File: config.mk
export PLATFORM = asap7
export DESIGN_NAME = pipe_stage_elastic
export DESIGN_NICKNAME = d
export VERILOG_FILES = /design/src/rtl/pipe_stage_elastic.sv
export SDC_FILE = /design/constraint.sdc
export NUM_CORES = 1
export LEC_CHECK = 0
export BUFFER_PORTS_ARGS = -buffer_cell BUFx2_ASAP7_75t_R
export CORE_MARGIN = 2
export CORE_UTILIZATION = 55
export CORNER = WC
export DETAILED_ROUTE_END_ITERATION = 8
export PLACE_DENSITY = 0.87
export SKIP_LAST_GASP = 1
export SYNTH_ARGS = -nofsm -noshare
export SYNTH_HDL_FRONTEND = slang
export SYNTH_SLANG_ARGS = --single-unit
File: constraint.sdc
# times in ps, capacitances in fF
create_clock -name clk -period 557 [get_ports clk]
set_clock_uncertainty 5 [all_clocks]
set_input_delay 55.7 -clock clk [delete_from_list [all_inputs] [get_ports clk]]
set_output_delay 55.7 -clock clk [all_outputs]
set_load 2 [all_outputs]
File: src/rtl/pipe_stage_elastic.sv
// pipe_stage_elastic: 2-entry skid-buffered elastic stage with flush/stall; define PIPE_STAGE_PERF_EN for bubble/backpressure counters
module pipe_stage_elastic #(
  parameter int DATA_W   = 128,
  parameter bit RST_ZERO = 1'b1,
  parameter int CNT_W    = 32
) (
  input  logic              clk,
  input  logic              rst,
  input  logic              flush_i,
  input  logic              stall_i,
  input  logic              in_valid_i,
  output logic              in_ready_o,
  input  logic [DATA_W-1:0] in_data_i,
  output logic              out_valid_o,
  input  logic              out_ready_i,
  output logic [DATA_W-1:0] out_data_o,
  output logic [1:0]        occupancy_o
`ifdef PIPE_STAGE_PERF_EN
  ,
  output logic [CNT_W-1:0]  perf_bubble_o,
  output logic [CNT_W-1:0]  perf_bp_o
`endif
);
  typedef enum logic [1:0] {EMPTY = 2'b00, ONE = 2'b10, FULL = 2'b11} state_t;
  state_t r_state, w_state_nxt;
  logic [DATA_W-1:0] r_head, r_skid, w_head_nxt, w_skid_nxt;
  logic w_head_v, w_skid_v, w_acc, w_dlv;
  assign w_head_v    = r_state[1];
  assign w_skid_v    = r_state[0];
  assign in_ready_o  = !w_skid_v && !stall_i;
  assign out_valid_o = w_head_v && !stall_i;
  assign out_data_o  = r_head;
  assign occupancy_o = {1'b0, w_head_v} + {1'b0, w_skid_v};
  assign w_acc       = in_valid_i && in_ready_o;
  assign w_dlv       = out_valid_o && out_ready_i;
  always_comb begin
    w_state_nxt = r_state;
    w_head_nxt  = r_head;
    w_skid_nxt  = r_skid;
    unique case (r_state)
      EMPTY: begin
        w_head_nxt  = w_acc ? in_data_i : r_head;
        w_state_nxt = w_acc ? ONE : EMPTY;
      end
      ONE: begin
        w_head_nxt  = (w_acc && w_dlv) ? in_data_i : r_head;
        w_skid_nxt  = (w_acc && !w_dlv) ? in_data_i : r_skid;
        w_state_nxt = (w_acc && !w_dlv) ? FULL : (!w_acc && w_dlv) ? EMPTY : ONE;
      end
      FULL: begin
        w_head_nxt  = w_dlv ? r_skid : r_head;
        w_state_nxt = w_dlv ? ONE : FULL;
      end
      default: w_state_nxt = EMPTY;
    endcase
    if (flush_i) begin
      w_state_nxt = EMPTY;
      w_head_nxt  = RST_ZERO ? '0 : w_head_nxt;
      w_skid_nxt  = RST_ZERO ? '0 : w_skid_nxt;
    end
  end
  always_ff @(posedge clk) begin
    if (rst) begin
      r_state <= EMPTY;
      if (RST_ZERO) begin
        r_head <= '0;
        r_skid <= '0;
      end
    end else begin
      r_state <= w_state_nxt;
      r_head  <= w_head_nxt;
      r_skid  <= w_skid_nxt;
    end
  end
`ifdef PIPE_STAGE_PERF_EN
  logic [CNT_W-1:0] r_bubble, r_bp;
  assign perf_bubble_o = r_bubble;
  assign perf_bp_o     = r_bp;
  always_ff @(posedge clk) begin
    if (rst) begin
      r_bubble <= '0;
      r_bp     <= '0;
    end else begin
      if (out_ready_i && !w_head_v && !stall_i && !(&r_bubble)) r_bubble <= r_bubble + 1'b1;
      if (w_head_v && !out_ready_i && !stall_i && !(&r_bp)) r_bp <= r_bp + 1'b1;
    end
  end
`endif
endmodule

==> run summary, run 1 <==
## Outcome
• result of the run: completed

## Layout
• footprint of the flip-flops and latches: 75.3 um2
• area used by multi-input combinational logic: 87.7 um2
• Area growth syn-to-layout: 15.5%
• number of fill cells: 1,350
• share of cells above drive strength 1: 46.0%
• number of nets in the finished design: 2,039
• ant diodes: 0

## STA
• number of hold violations in the final report: 0
• final critical path time including I/O delays and setup: 553 ps
• setup violation total in the final timing report: 0
• pins over their slew limit: 0
• worst rel slew slack: 10.4%
• max frequency: 1810 MHz
• RSZ-0062 raised after global routing: true
• Final period util: 99.2%
• Worst Setup Slack, final: 4.26 ps
• actual slew at the worst max-slew pin: 287 ps

## Clocking
• number of buffers created by CTS: 31
• TritonCTS clock tree: done
• H-tree Lvls: 1
• clock-pin slew of the registers on the worst-case setup and hold paths: 24 ps
• clock insertion delay at the later pin of the skew report: 153 ps
• CTS max path bufs: 3
• number of sinks on the clock net: 258
• buffer cell driving the clock tree root: BUFx4_ASAP7_75t_R

## Pwr
• combinational group share of total power: 13.7%
• internal power consumption: 693 uW
• areal power density over the cells: 3960 mW/mm2
• PnR Total Power: 919 uW
• Switching Power: 223 uW
• net switching share of the total power: 24.3%
• Peak VDD IR: 1.49 mV
• Clock Power Share: 37.4%
• Leakage Power: 2.86 uW
• Flop pwr share: 48.9%

## Critical path
• startpoint kind of the worst setup timing path: flip-flop
• Critical R2R Capture: r_skid[48]
• highest net fanout along the worst path: 70
• setup slack on the worst flop-to-flop path: 59 ps
• Crit path required time: 496 ps
• worst reg2reg startpoint: r_state[0]
• critical path endpoint category: output pin
• arrival time at the worst endpoint: 492 ps
• origin of the worst setup path: r_state[0]
• crit path kind: reg2out
• depth of the worst register-to-register path: 7

## Die
• Die X: 23.1 um
• area of the die: 535 um2
• die extent in y: 23.1 um
• core outline area: 360 um2
• number of placement rows: 70
• IO Count: 266
• effective utilization at floorplan: 55.9%

## Synthesis
• nets in the synthesized netlist: 1,597
• most used standard cells in the synthesized netlist: 258 x DFFHQNx1_ASAP7_75t_R, 258 x NAND2x1_ASAP7_75t_R, 132 x INVx1_ASAP7_75t_R
• portion of synthesized cell area occupied by the leading cell type: 37.4%
• mean instance size in the synthesized netlist: 0.138 um2
• proportion of register bits with asynchronous set or reset after synthesis: 0%
• cell type contributing the most total cell area after synthesis: DFFHQNx1_ASAP7_75t_R
• Yosys warning total: 1
• post-synth design cell area: 201 um2
• Synth Instances: 1,463
• fraction of the yosys area taken by sequential cells: 37.4%
• unique cell type count in the Yosys netlist: 22
• largest cells by area after synthesis: DFFHQNx1_ASAP7_75t_R 37%, NAND2x1_ASAP7_75t_R 11%, AOI211x1_ASAP7_75t_R 11%
• predominant post-synthesis flop cell: DFFHQNx1_ASAP7_75t_R
• number of register bits inferred by synthesis: 258

## Placed design
• final weighted congestion in routability-driven placement: 0.563
• number of buffer cells added on primary ports: 265
• Final HPWL DP: 2.94 mm
• Post-Place Setup Slack: 105 ps

## GRT
• grt total ovfl: 0
• overall fraction of global-route tracks in use: 11.1%
• pin count of the biggest net entering global routing: 129
• number of global-route vias before repair: 14,700
• first-pass GRT wire length: 7.91 mm

## Drt
• Total Routed Length: 5.40 mm
• remaining number of nets flagged by the antenna check after routing: 0
• drt via density: 7.80
• routed length per instance: 2.62 um
• WL M2: 1.70 mm
• DR iter-0 viols: 448
• number of design rule violations left after detail routing: 0
• M3 wirelength from detailed routing: 2.68 mm
• WL M4: 810 um
• count of vias placed by the detailed router: 16,100
• number of detailed-routing iterations run before antenna repair: 4

## Worst hold path
• capture endpoint of the worst hold path: r_skid[56]
• hold-critical path depth: 4
• worst hold path startpoint: in_data_i[56]
• worst min-delay path category: in2reg

## Job
• maximum capacitance violations: 0

==> worst max-delay path, stage by stage, from the launching register on <==
cell	delay, ps
DFFHQNx3_ASAP7_75t_R	128
BUFx5_ASAP7_75t_R	83
XOR2x2_ASAP7_75t_R	78
BUFx2_ASAP7_75t_R	33
==> per-stage QoR <==
step	utilization, %	setup TNS [ps]	instance area, um2	hold WS, ps	std cells
6_report	64.5	0	232	8.89	2065
5_1_grt	64.5	-28.3	232	0.0920	2065
4_1_cts	62.9	0	227	0.0248	1988
3_5_place_dp	54.5	0	196	80.1	1622
3_3_place_gp	54.5	0	196	80.5	1622
2_1_floorplan	-	0	201	68.1	1463
==> layout make-up <==
class	count	area share, %
Clock buffer	52	3.16
Clock inverter	1	0.0314
Inverter	133	2.52
Multi-Input combinational cell	785	37.7
Sequential cell	258	32.4
Tap cell	140	1.76
Timing Repair Buffer	696	22.4
==> kinds of logic (layout without fill, tap and decap cells) <==
logic type / after synthesis / in the layout / synth area share, %
flip-flops: 258 / 258 / 37.4
buffers and inverters: 420 / 882 / 19.1
AND/OR/NAND/NOR: 523 / 523 / 24.6
AO/OA/AOI/OAI: 261 / 261 / 18.8
XOR/XNOR: 1 / 1 / 0.0797
==> flip-flops by register name, summed over array words and instances, names as in the netlist <==
register,flops
r_state,2
out_data_o,128
r_skid,128
==> routing by layer <==
metal	track usage [%]	vias up	part of all wire, %
M6	0.138	0	0.11
M1	-	5906	-
M4	3.74	221	15
M3	22.7	1623	50
M2	24.5	8359	31
M5	2.81	4	3.9
M7	0	-	0
==> placed cells by master, fill, tap and decap left out, types with 2 or more instances in the layout <==
cell / netlist / final
NOR2x1_ASAP7_75t_R: 2 / 2
DFFHQNx1_ASAP7_75t_R: 258 / 256
OR3x1_ASAP7_75t_R: 130 / 130
NAND2x1_ASAP7_75t_R: 258 / 258
BUFx6f_ASAP7_75t_R: 104 / 7
BUFx10_ASAP7_75t_R: 0 / 3
BUFx8_ASAP7_75t_R: 0 / 28
BUFx4f_ASAP7_75t_R: 19 / 5
AO21x1_ASAP7_75t_R: 2 / 2
OA21x2_ASAP7_75t_R: 2 / 2
INVx1_ASAP7_75t_R: 132 / 132
BUFx2_ASAP7_75t_R: 121 / 679
BUFx5_ASAP7_75t_R: 0 / 10
BUFx3_ASAP7_75t_R: 28 / 12
BUFx4_ASAP7_75t_R: 0 / 3
DFFHQNx3_ASAP7_75t_R: 0 / 2
OA211x2_ASAP7_75t_R: 128 / 128
AOI211x1_ASAP7_75t_R: 128 / 128
INVx3_ASAP7_75t_R: 1 / 2
AND5x1_ASAP7_75t_R: 128 / 128
==> what timing repair did <==
action	in CTS	in global routing
setup buffers	0	5
setup endpoints to repair	1	2
pin swaps	0	1
resized for setup	2	1
endpoints found under the hold margin	258	71
hold buffers	313	71
==> worst max path at each step <==
stage               depth (start not counted)              to
CTS                                         3  occupancy_o[0]
global placement                            6      r_skid[63]
floorplan                                   9       r_skid[5]
global route                                3  occupancy_o[0]
finish                                      3  occupancy_o[0]
detailed placement                          6      r_skid[16]
==> power by group through the flow <==
| stage | combinational, uW | sequential [uW] | clock, uW |
|---|---|---|---|
| 2_1_floorplan | 62.9 | 463 | 0 |
| 3_3_place_gp | 89.2 | 464 | 0 |
| 3_5_place_dp | 89.9 | 464 | 0 |
| 4_1_cts | 116 | 450 | 342 |
| 5_1_grt | 131 | 450 | 358 |
| 6_report | 126 | 450 | 344 |
(Power assumes the default switching activity.)
==> inputs of run 2 (changes only) <==
- ABC_AREA: default -> 1
- CAP_MARGIN: default -> 10
==> run summary, run 2 <==
## GRT
• grt total ovfl: 0, unchanged
• pin count of the biggest net entering global routing: 72, -44%
• overall fraction of global-route tracks in use: 10.9%, -0.17 points
• number of global-route vias before repair: 16,200, +10%
• first-pass GRT wire length: 8.50 mm, +7.6%

## Drt
• drt via density: 7.34, -5.9%
• DR iter-0 viols: 302, -33%
• Total Routed Length: 5.59 mm, +3.4%
• remaining number of nets flagged by the antenna check after routing: 0, unchanged
• WL M2: 1.82 mm, +6.8%
• routed length per instance: 2.28 um, -13%
• number of detailed-routing iterations run before antenna repair: 4, unchanged
• count of vias placed by the detailed router: 18,000, +12%
• M3 wirelength from detailed routing: 2.86 mm, +6.8%
• number of design rule violations left after detail routing: 0, unchanged
• WL M4: 689 um, -15%

## Synthesis
• number of register bits inferred by synthesis: 258, unchanged
• most used standard cells in the synthesized netlist: 512 x OAI21x1_ASAP7_75t_R, 260 x AOI21x1_ASAP7_75t_R, 258 x DFFHQNx1_ASAP7_75t_R, 258 x INVx1_ASAP7_75t_R
• Yosys warning total: 1, unchanged
• unique cell type count in the Yosys netlist: 16, -27%
• largest cells by area after synthesis: DFFHQNx1_ASAP7_75t_R 34%, OAI21x1_ASAP7_75t_R 27%, AOI21x1_ASAP7_75t_R 14%
• predominant post-synthesis flop cell: DFFHQNx1_ASAP7_75t_R
• nets in the synthesized netlist: 1,861, +17%
• post-synth design cell area: 224 um2, +11%
• cell type contributing the most total cell area after synthesis: DFFHQNx1_ASAP7_75t_R
• mean instance size in the synthesized netlist: 0.130 um2, -5.7%
• proportion of register bits with asynchronous set or reset after synthesis: 0%, unchanged
• Synth Instances: 1,727, +18%
• top-count cell post-synth: OAI21x1_ASAP7_75t_R
• fraction of the yosys area taken by sequential cells: 33.6%, -3.8 points
• portion of synthesized cell area occupied by the leading cell type: 33.6%, -3.8 points

## Critical path
• highest net fanout along the worst path: 58, -17%
• startpoint kind of the worst setup timing path: flip-flop
• max incr delay on CP: 138 ps, +10 ps
• critical path endpoint category: output pin
• series of cell instances along the critical path: BUFx12f -> XOR2x2 -> BUFx2
• arrival time at the worst endpoint: 470 ps, -22 ps
• highest-delay cell along the critical path: DFFHQNx3_ASAP7_75t_R
• Crit path required time: 496 ps, about the same
• crit path kind: reg2out

## Worst hold path
• worst min-delay path category: in2reg

## Clocking
• H-tree Lvls: 2, +1
• buffer cell driving the clock tree root: BUFx4_ASAP7_75t_R
• number of buffers created by CTS: 35, +13%
• clock-pin slew of the registers on the worst-case setup and hold paths: 22 ps, -2 ps
• clock insertion delay at the later pin of the skew report: 141 ps, -12 ps
• Post-CTS Setup Repair Bufs: 0, unchanged
• CTS max path bufs: 3, unchanged
• number of sinks on the clock net: 258, unchanged
• TritonCTS clock tree: done

## Die
• IO Count: 266, unchanged
• effective utilization at floorplan: 55.8%, about the same
• die extent in y: 24.2 um, +4.6%
• number of placement rows: 74, +5.7%
• core outline area: 401 um2, +11%
• area of the die: 585 um2, +9.4%
• Die X: 24.2 um, +4.6%

## Layout
• number of nets in the finished design: 2,411, +18%
• commonest non-fill, non-tap cells in the layout: 654 x BUFx2_ASAP7_75t_R, 512 x OAI21x1_ASAP7_75t_R, 260 x AOI21x1_ASAP7_75t_R
• post-layout utilization of the core: 68.6%, +4.1 points
• Area growth syn-to-layout: 22.9%
• share of cells above drive strength 1: 33.0%, -13 points
• ant diodes: 0, unchanged
• most common cell after layout, fill and taps aside: BUFx2_ASAP7_75t_R

## STA
• actual slew at the worst max-slew pin: 303 ps, +15.9 ps
• Final period util: 95.3%, -3.9 points
• final critical path time including I/O delays and setup: 531 ps, -21.8 ps
• RSZ-0062 raised after global routing: false
• Total Neg Setup Slack: 0 ps, unchanged
• max frequency: 1880 MHz, +4.1%
• number of hold violations in the final report: 0, unchanged
• setup violation total in the final timing report: 0, unchanged
• worst rel slew slack: 5.41%, -5.0 points
• pins over their slew limit: 0, unchanged

## Pwr
• areal power density over the cells: 3610 mW/mm2, -8.8%
• Peak VDD IR: 1.70 mV, +14%
• Clock Power Share: 38.7%, +1.3 points
• Flop pwr share: 44.6%, -4.3 points
• net switching share of the total power: 26.7%, +2.5 points
• Switching Power: 266 uW, +19%
• internal power consumption: 725 uW, +4.6%
• Leakage Power: 3.01 uW, +5.3%
• combinational group share of total power: 16.8%, +3.1 points

## Placed design
• Final HPWL DP: 3.60 mm, +23%
• number of buffer cells added on primary ports: 265, unchanged
• final weighted congestion in routability-driven placement: 0.554, -1.8%

## Outcome
• result of the run: completed

## Job
• maximum capacitance violations: 0, unchanged

-- run 2: changes by cell type after synthesis, moves of 18 or more --
cell / previous run / this run
AOI211x1_ASAP7_75t_R: 128 / 0
OA211x2_ASAP7_75t_R: 128 / 1
NAND2x1_ASAP7_75t_R: 258 / 128
BUFx3_ASAP7_75t_R: 28 / 65
NAND3x1_ASAP7_75t_R: 1 / 128
BUFx6f_ASAP7_75t_R: 104 / 14
INVx1_ASAP7_75t_R: 132 / 258
OAI21x1_ASAP7_75t_R: 0 / 512
AOI21x1_ASAP7_75t_R: 1 / 260
OR3x1_ASAP7_75t_R: 130 / 0
AND5x1_ASAP7_75t_R: 128 / 0
BUFx4f_ASAP7_75t_R: 19 / 1
BUFx2_ASAP7_75t_R: 121 / 92
-- run 2: power by group through the flow --
stage	combinational [uW]	clock, uW	sequential, uW
finish	167	384	443
global route	173	402	443
CTS	157	384	443
detailed placement	132	0	457
global placement	131	0	457
floorplan	97.0	0	457
-- run 2: cell type report --
type	count	area [um2]
repair buffers	685	52.5
multi-input cells	1035	123
well taps	148	4.32
clock inverters	1	0.0729
fillers	1662	126
flip-flops and latches	258	75.3
inverters	262	11.7
clock buffers	62	8.69
-- run 2: worst paths after layout --
| path | startpoint | cells after the start | end | slack (ps) |
|---|---|---|---|---|
| worst min-delay path | in_data_i[12] | 6 | out_data_o[12] | 10 |
| worst min register to register | out_data_o[23] | 3 | out_data_o[23] | 88 |
| worst max register to register | r_state[1] | 6 | r_skid[45] | 26 |
| worst max-delay path | r_state[0] | 3 | occupancy_o[0] | 26 |
-- run 2: through the flow --
step	area [um2]	hold WS (ps)	setup slack (ps)	power, uW	std cells
floorplan	224	67.8	208	554	1727
finish	275	9.69	26.0	994	2451
detailed placement	240	88.1	61.8	589	2032
global placement	240	87.5	68.9	588	2032
CTS	269	0.00298	10.6	984	2363
global route	275	-1.47	6.03	1020	2451
-- run 2: per-layer routing --
metal	vias up	share of wire, %	global-route usage, %
M5	0	4.0	2.88
M3	1333	51	22.9
M1	6773	-	-
M2	9663	32	23.4
M4	221	12	3.71
M6	0	0	0
M7	-	0	0
-- run 2: kinds of logic after synthesis --
group                     count (synthesis)  synth area share, %
xor gates and xnor gates                  1               0.0716
buffers and inverters                   434                 11.6
and+or+nand+nor                         261                 14.5
DFF                                     258                 33.6
AOI/OAI and AO/OA                       773                 40.2
-- run 2: worst max-delay path, delay by kind of cell (launching register included) --
family                    cells  cell delay, ps
DFF                           1             138
buffers and inverters         2              89
xor gates and xnor gates      1              73
-- run 2: repair_timing --
| action | 4_1_cts | 5_1_grt |
|---|---|---|
| cloned | 0 | 0 |
| setup endpoints to repair | 1 | 2 |
| hold buffers | 268 | 88 |
| endpoints found under the hold margin | 257 | 88 |
| resized for setup | 4 | 4 |
==> inputs of run 3 (changes only) <==
- CORE_MARGIN: 2 -> 1
==> run summary, run 3 (same netlist as run 2, synthesis figures left out) <==
## Layout
• number of nets in the finished design: 2,387, -1.0%
• Area growth syn-to-layout: 22.0%
• footprint of the flip-flops and latches: 75.3 um2, unchanged
• area used by multi-input combinational logic: 123 um2, unchanged
• post-layout utilization of the core: 68.0%, -0.65 points
• post-route insts no fill: 2,425, -1.1%
• commonest non-fill, non-tap cells in the layout: 621 x BUFx2_ASAP7_75t_R, 512 x OAI21x1_ASAP7_75t_R, 260 x AOI21x1_ASAP7_75t_R
• ant diodes: 0, unchanged
• most common cell after layout, fill and taps aside: BUFx2_ASAP7_75t_R
• share of cells above drive strength 1: 32.3%, -0.76 points
• number of fill cells: 1,695, +2.0%

## Placed design
• number of buffer cells added on primary ports: 265, unchanged
• number of placed instances, taps included: 2,037, +0.25%
• Final HPWL DP: 3.34 mm, -7.3%
• final weighted congestion in routability-driven placement: 0.548, -1.0%
• Post-Place Setup Slack: 31.5 ps, -30.3 ps

## Critical path
• critical path endpoint category: output pin
• worst path bufs/invs: 2, unchanged
• highest net fanout along the worst path: 59, +1.7%
• setup slack on the worst flop-to-flop path: 21 ps, -6 ps
• highest-delay cell along the critical path: DFFHQNx3_ASAP7_75t_R
• startpoint kind of the worst setup timing path: flip-flop
• max incr delay on CP: 132 ps, -7 ps
• cell type group with the largest total delay on the critical path: flip-flops
• arrival time at the worst endpoint: 496 ps, +25 ps
• crit path kind: reg2out
• Crit path required time: 496 ps, about the same
• series of cell instances along the critical path: BUFx10 -> XOR2x2 -> BUFx2

## Die
• number of placement rows: 74, unchanged
• effective utilization at floorplan: 55.7%, -0.15 points
• area of the die: 492 um2, -16%
• core outline area: 402 um2, +0.27%
• IO Count: 266, unchanged
• Die X: 22.2 um, -8.3%
• die extent in y: 22.2 um, -8.3%

## GRT
• first-pass GRT wire length: 8.24 mm, -3.1%
• pin count of the biggest net entering global routing: 60, -17%
• grt total ovfl: 0, unchanged
• overall fraction of global-route tracks in use: 12.8%, +1.8 points
• number of global-route vias before repair: 16,600, +2.7%

## Pwr
• PnR Total Power: 967 uW, -2.7%
• areal power density over the cells: 3540 mW/mm2, -2.0%
• Leakage Power: 3.01 uW, -0.14%
• Peak VDD IR: 1.67 mV, -2.1%

## Drt
• remaining number of nets flagged by the antenna check after routing: 0, unchanged
• drt via density: 7.25, -1.2%
• routed length per instance: 2.16 um, -5.0%
• Total Routed Length: 5.25 mm, -6.0%
• number of design rule violations left after detail routing: 0, unchanged
• number of detailed-routing iterations run before antenna repair: 4, unchanged
• count of vias placed by the detailed router: 17,600, -2.3%
• DR iter-0 viols: 244, -19%

## STA
• Final period util: 99.9%, +4.5 points
• final critical path time including I/O delays and setup: 556 ps, +25.3 ps
• pins over their slew limit: 0, unchanged
• max frequency: 1800 MHz, -4.5%
• setup violation total in the final timing report: 0, unchanged
• actual slew at the worst max-slew pin: 236 ps, -66.5 ps
• number of hold violations in the final report: 0, unchanged
• Worst Setup Slack, final: 0.773 ps, -25.3 ps
• worst rel slew slack: 26.2%, +21 points
• Total Neg Setup Slack: 0 ps, unchanged

## Worst hold path
• worst min-delay path category: in2reg

## Clocking
• CTS max path bufs: 3, unchanged
• number of buffers created by CTS: 34, -2.9%
• number of sinks on the clock net: 258, unchanged
• clock-pin slew of the registers on the worst-case setup and hold paths: 23 ps, about the same
• clock insertion delay at the later pin of the skew report: 141 ps, about the same
• TritonCTS clock tree: done
• buffer cell driving the clock tree root: BUFx4_ASAP7_75t_R
• H-tree Lvls: 2, unchanged

## Outcome
• result of the run: completed

## Job
• maximum capacitance violations: 0, unchanged

[run 3: cell types whose count changed in the layout (fill, tap and decap cells not counted)]
cell / delta
BUFx8_ASAP7_75t_R: +1
BUFx4f_ASAP7_75t_R: -2
BUFx2_ASAP7_75t_R: -33
BUFx6f_ASAP7_75t_R: -1
BUFx24_ASAP7_75t_R: -1
BUFx3_ASAP7_75t_R: -5
BUFx12f_ASAP7_75t_R: -1
BUFx5_ASAP7_75t_R: +16
[run 3: layout make-up]
type	count	area share, %
clock buffers	59	2.93
well taps	148	1.58
flip-flops and latches	258	27.5
inverters	262	4.29
clock inverters	1	0.0267
multi-input cells	1035	44.9
repair buffers	662	18.8
[run 3: final timing paths]
path | to | cells past startpoint | start
worst max-delay path | occupancy_o[0] | 3 | r_state[1]
worst min-delay path | r_skid[42] | 5 | in_data_i[42]
worst max register to register | out_data_o[7] | 6 | r_state[1]
worst min register to register | out_data_o[11] | 3 | out_data_o[11]
[run 3: worst min-delay path, delay by kind of cell]
| kind | cells | cell delay (ps) |
|---|---|---|
| AO/OA/AOI/OAI | 1 | 15 |
| buffers and inverters | 3 | 81 |
| AND/OR/NAND/NOR | 1 | 23 |
[run 3: repair_timing]
| item | CTS | global route |
|---|---|---|
| gates resized for setup | 1 | 3 |
| endpoints found under the setup margin | 1 | 1 |
| setup buffers | 0 | 0 |
| endpoints found under the hold margin | 257 | 53 |
| hold buffers | 275 | 53 |
[run 3: metal layers]
| layer | GRT usage [%] | routed length (um) | vias to the layer above | share of wire, % |
|---|---|---|---|---|
| M1 | - | - | 6723 | - |
| M5 | 3.34 | 210 | 0 | 4.0 |
| M6 | 0 | 0 | 0 | 0 |
| M7 | 0.0116 | 0 | - | 0 |
| M3 | 28.1 | 2760 | 1212 | 53 |
| M4 | 3.23 | 606 | 226 | 12 |
| M2 | 27.1 | 1680 | 9416 | 32 |
[run 3: report_power, final]
group | internal (uW) | switching, uW | total (uW)
logic | 61.8 | 99.8 | 164
clock network | 202 | 158 | 360
registers | 440 | 1.89 | 443
total | 704 | 260 | 967
[run 3: stage by stage]
step | hold WS (ps) | cell area [um2]
6_report | 9.65 | 274
5_1_grt | -0.333 | 274
4_1_cts | 0.0329 | 270
3_5_place_dp | 88.1 | 241
3_3_place_gp | 87.5 | 241
2_1_floorplan | 67.8 | 224
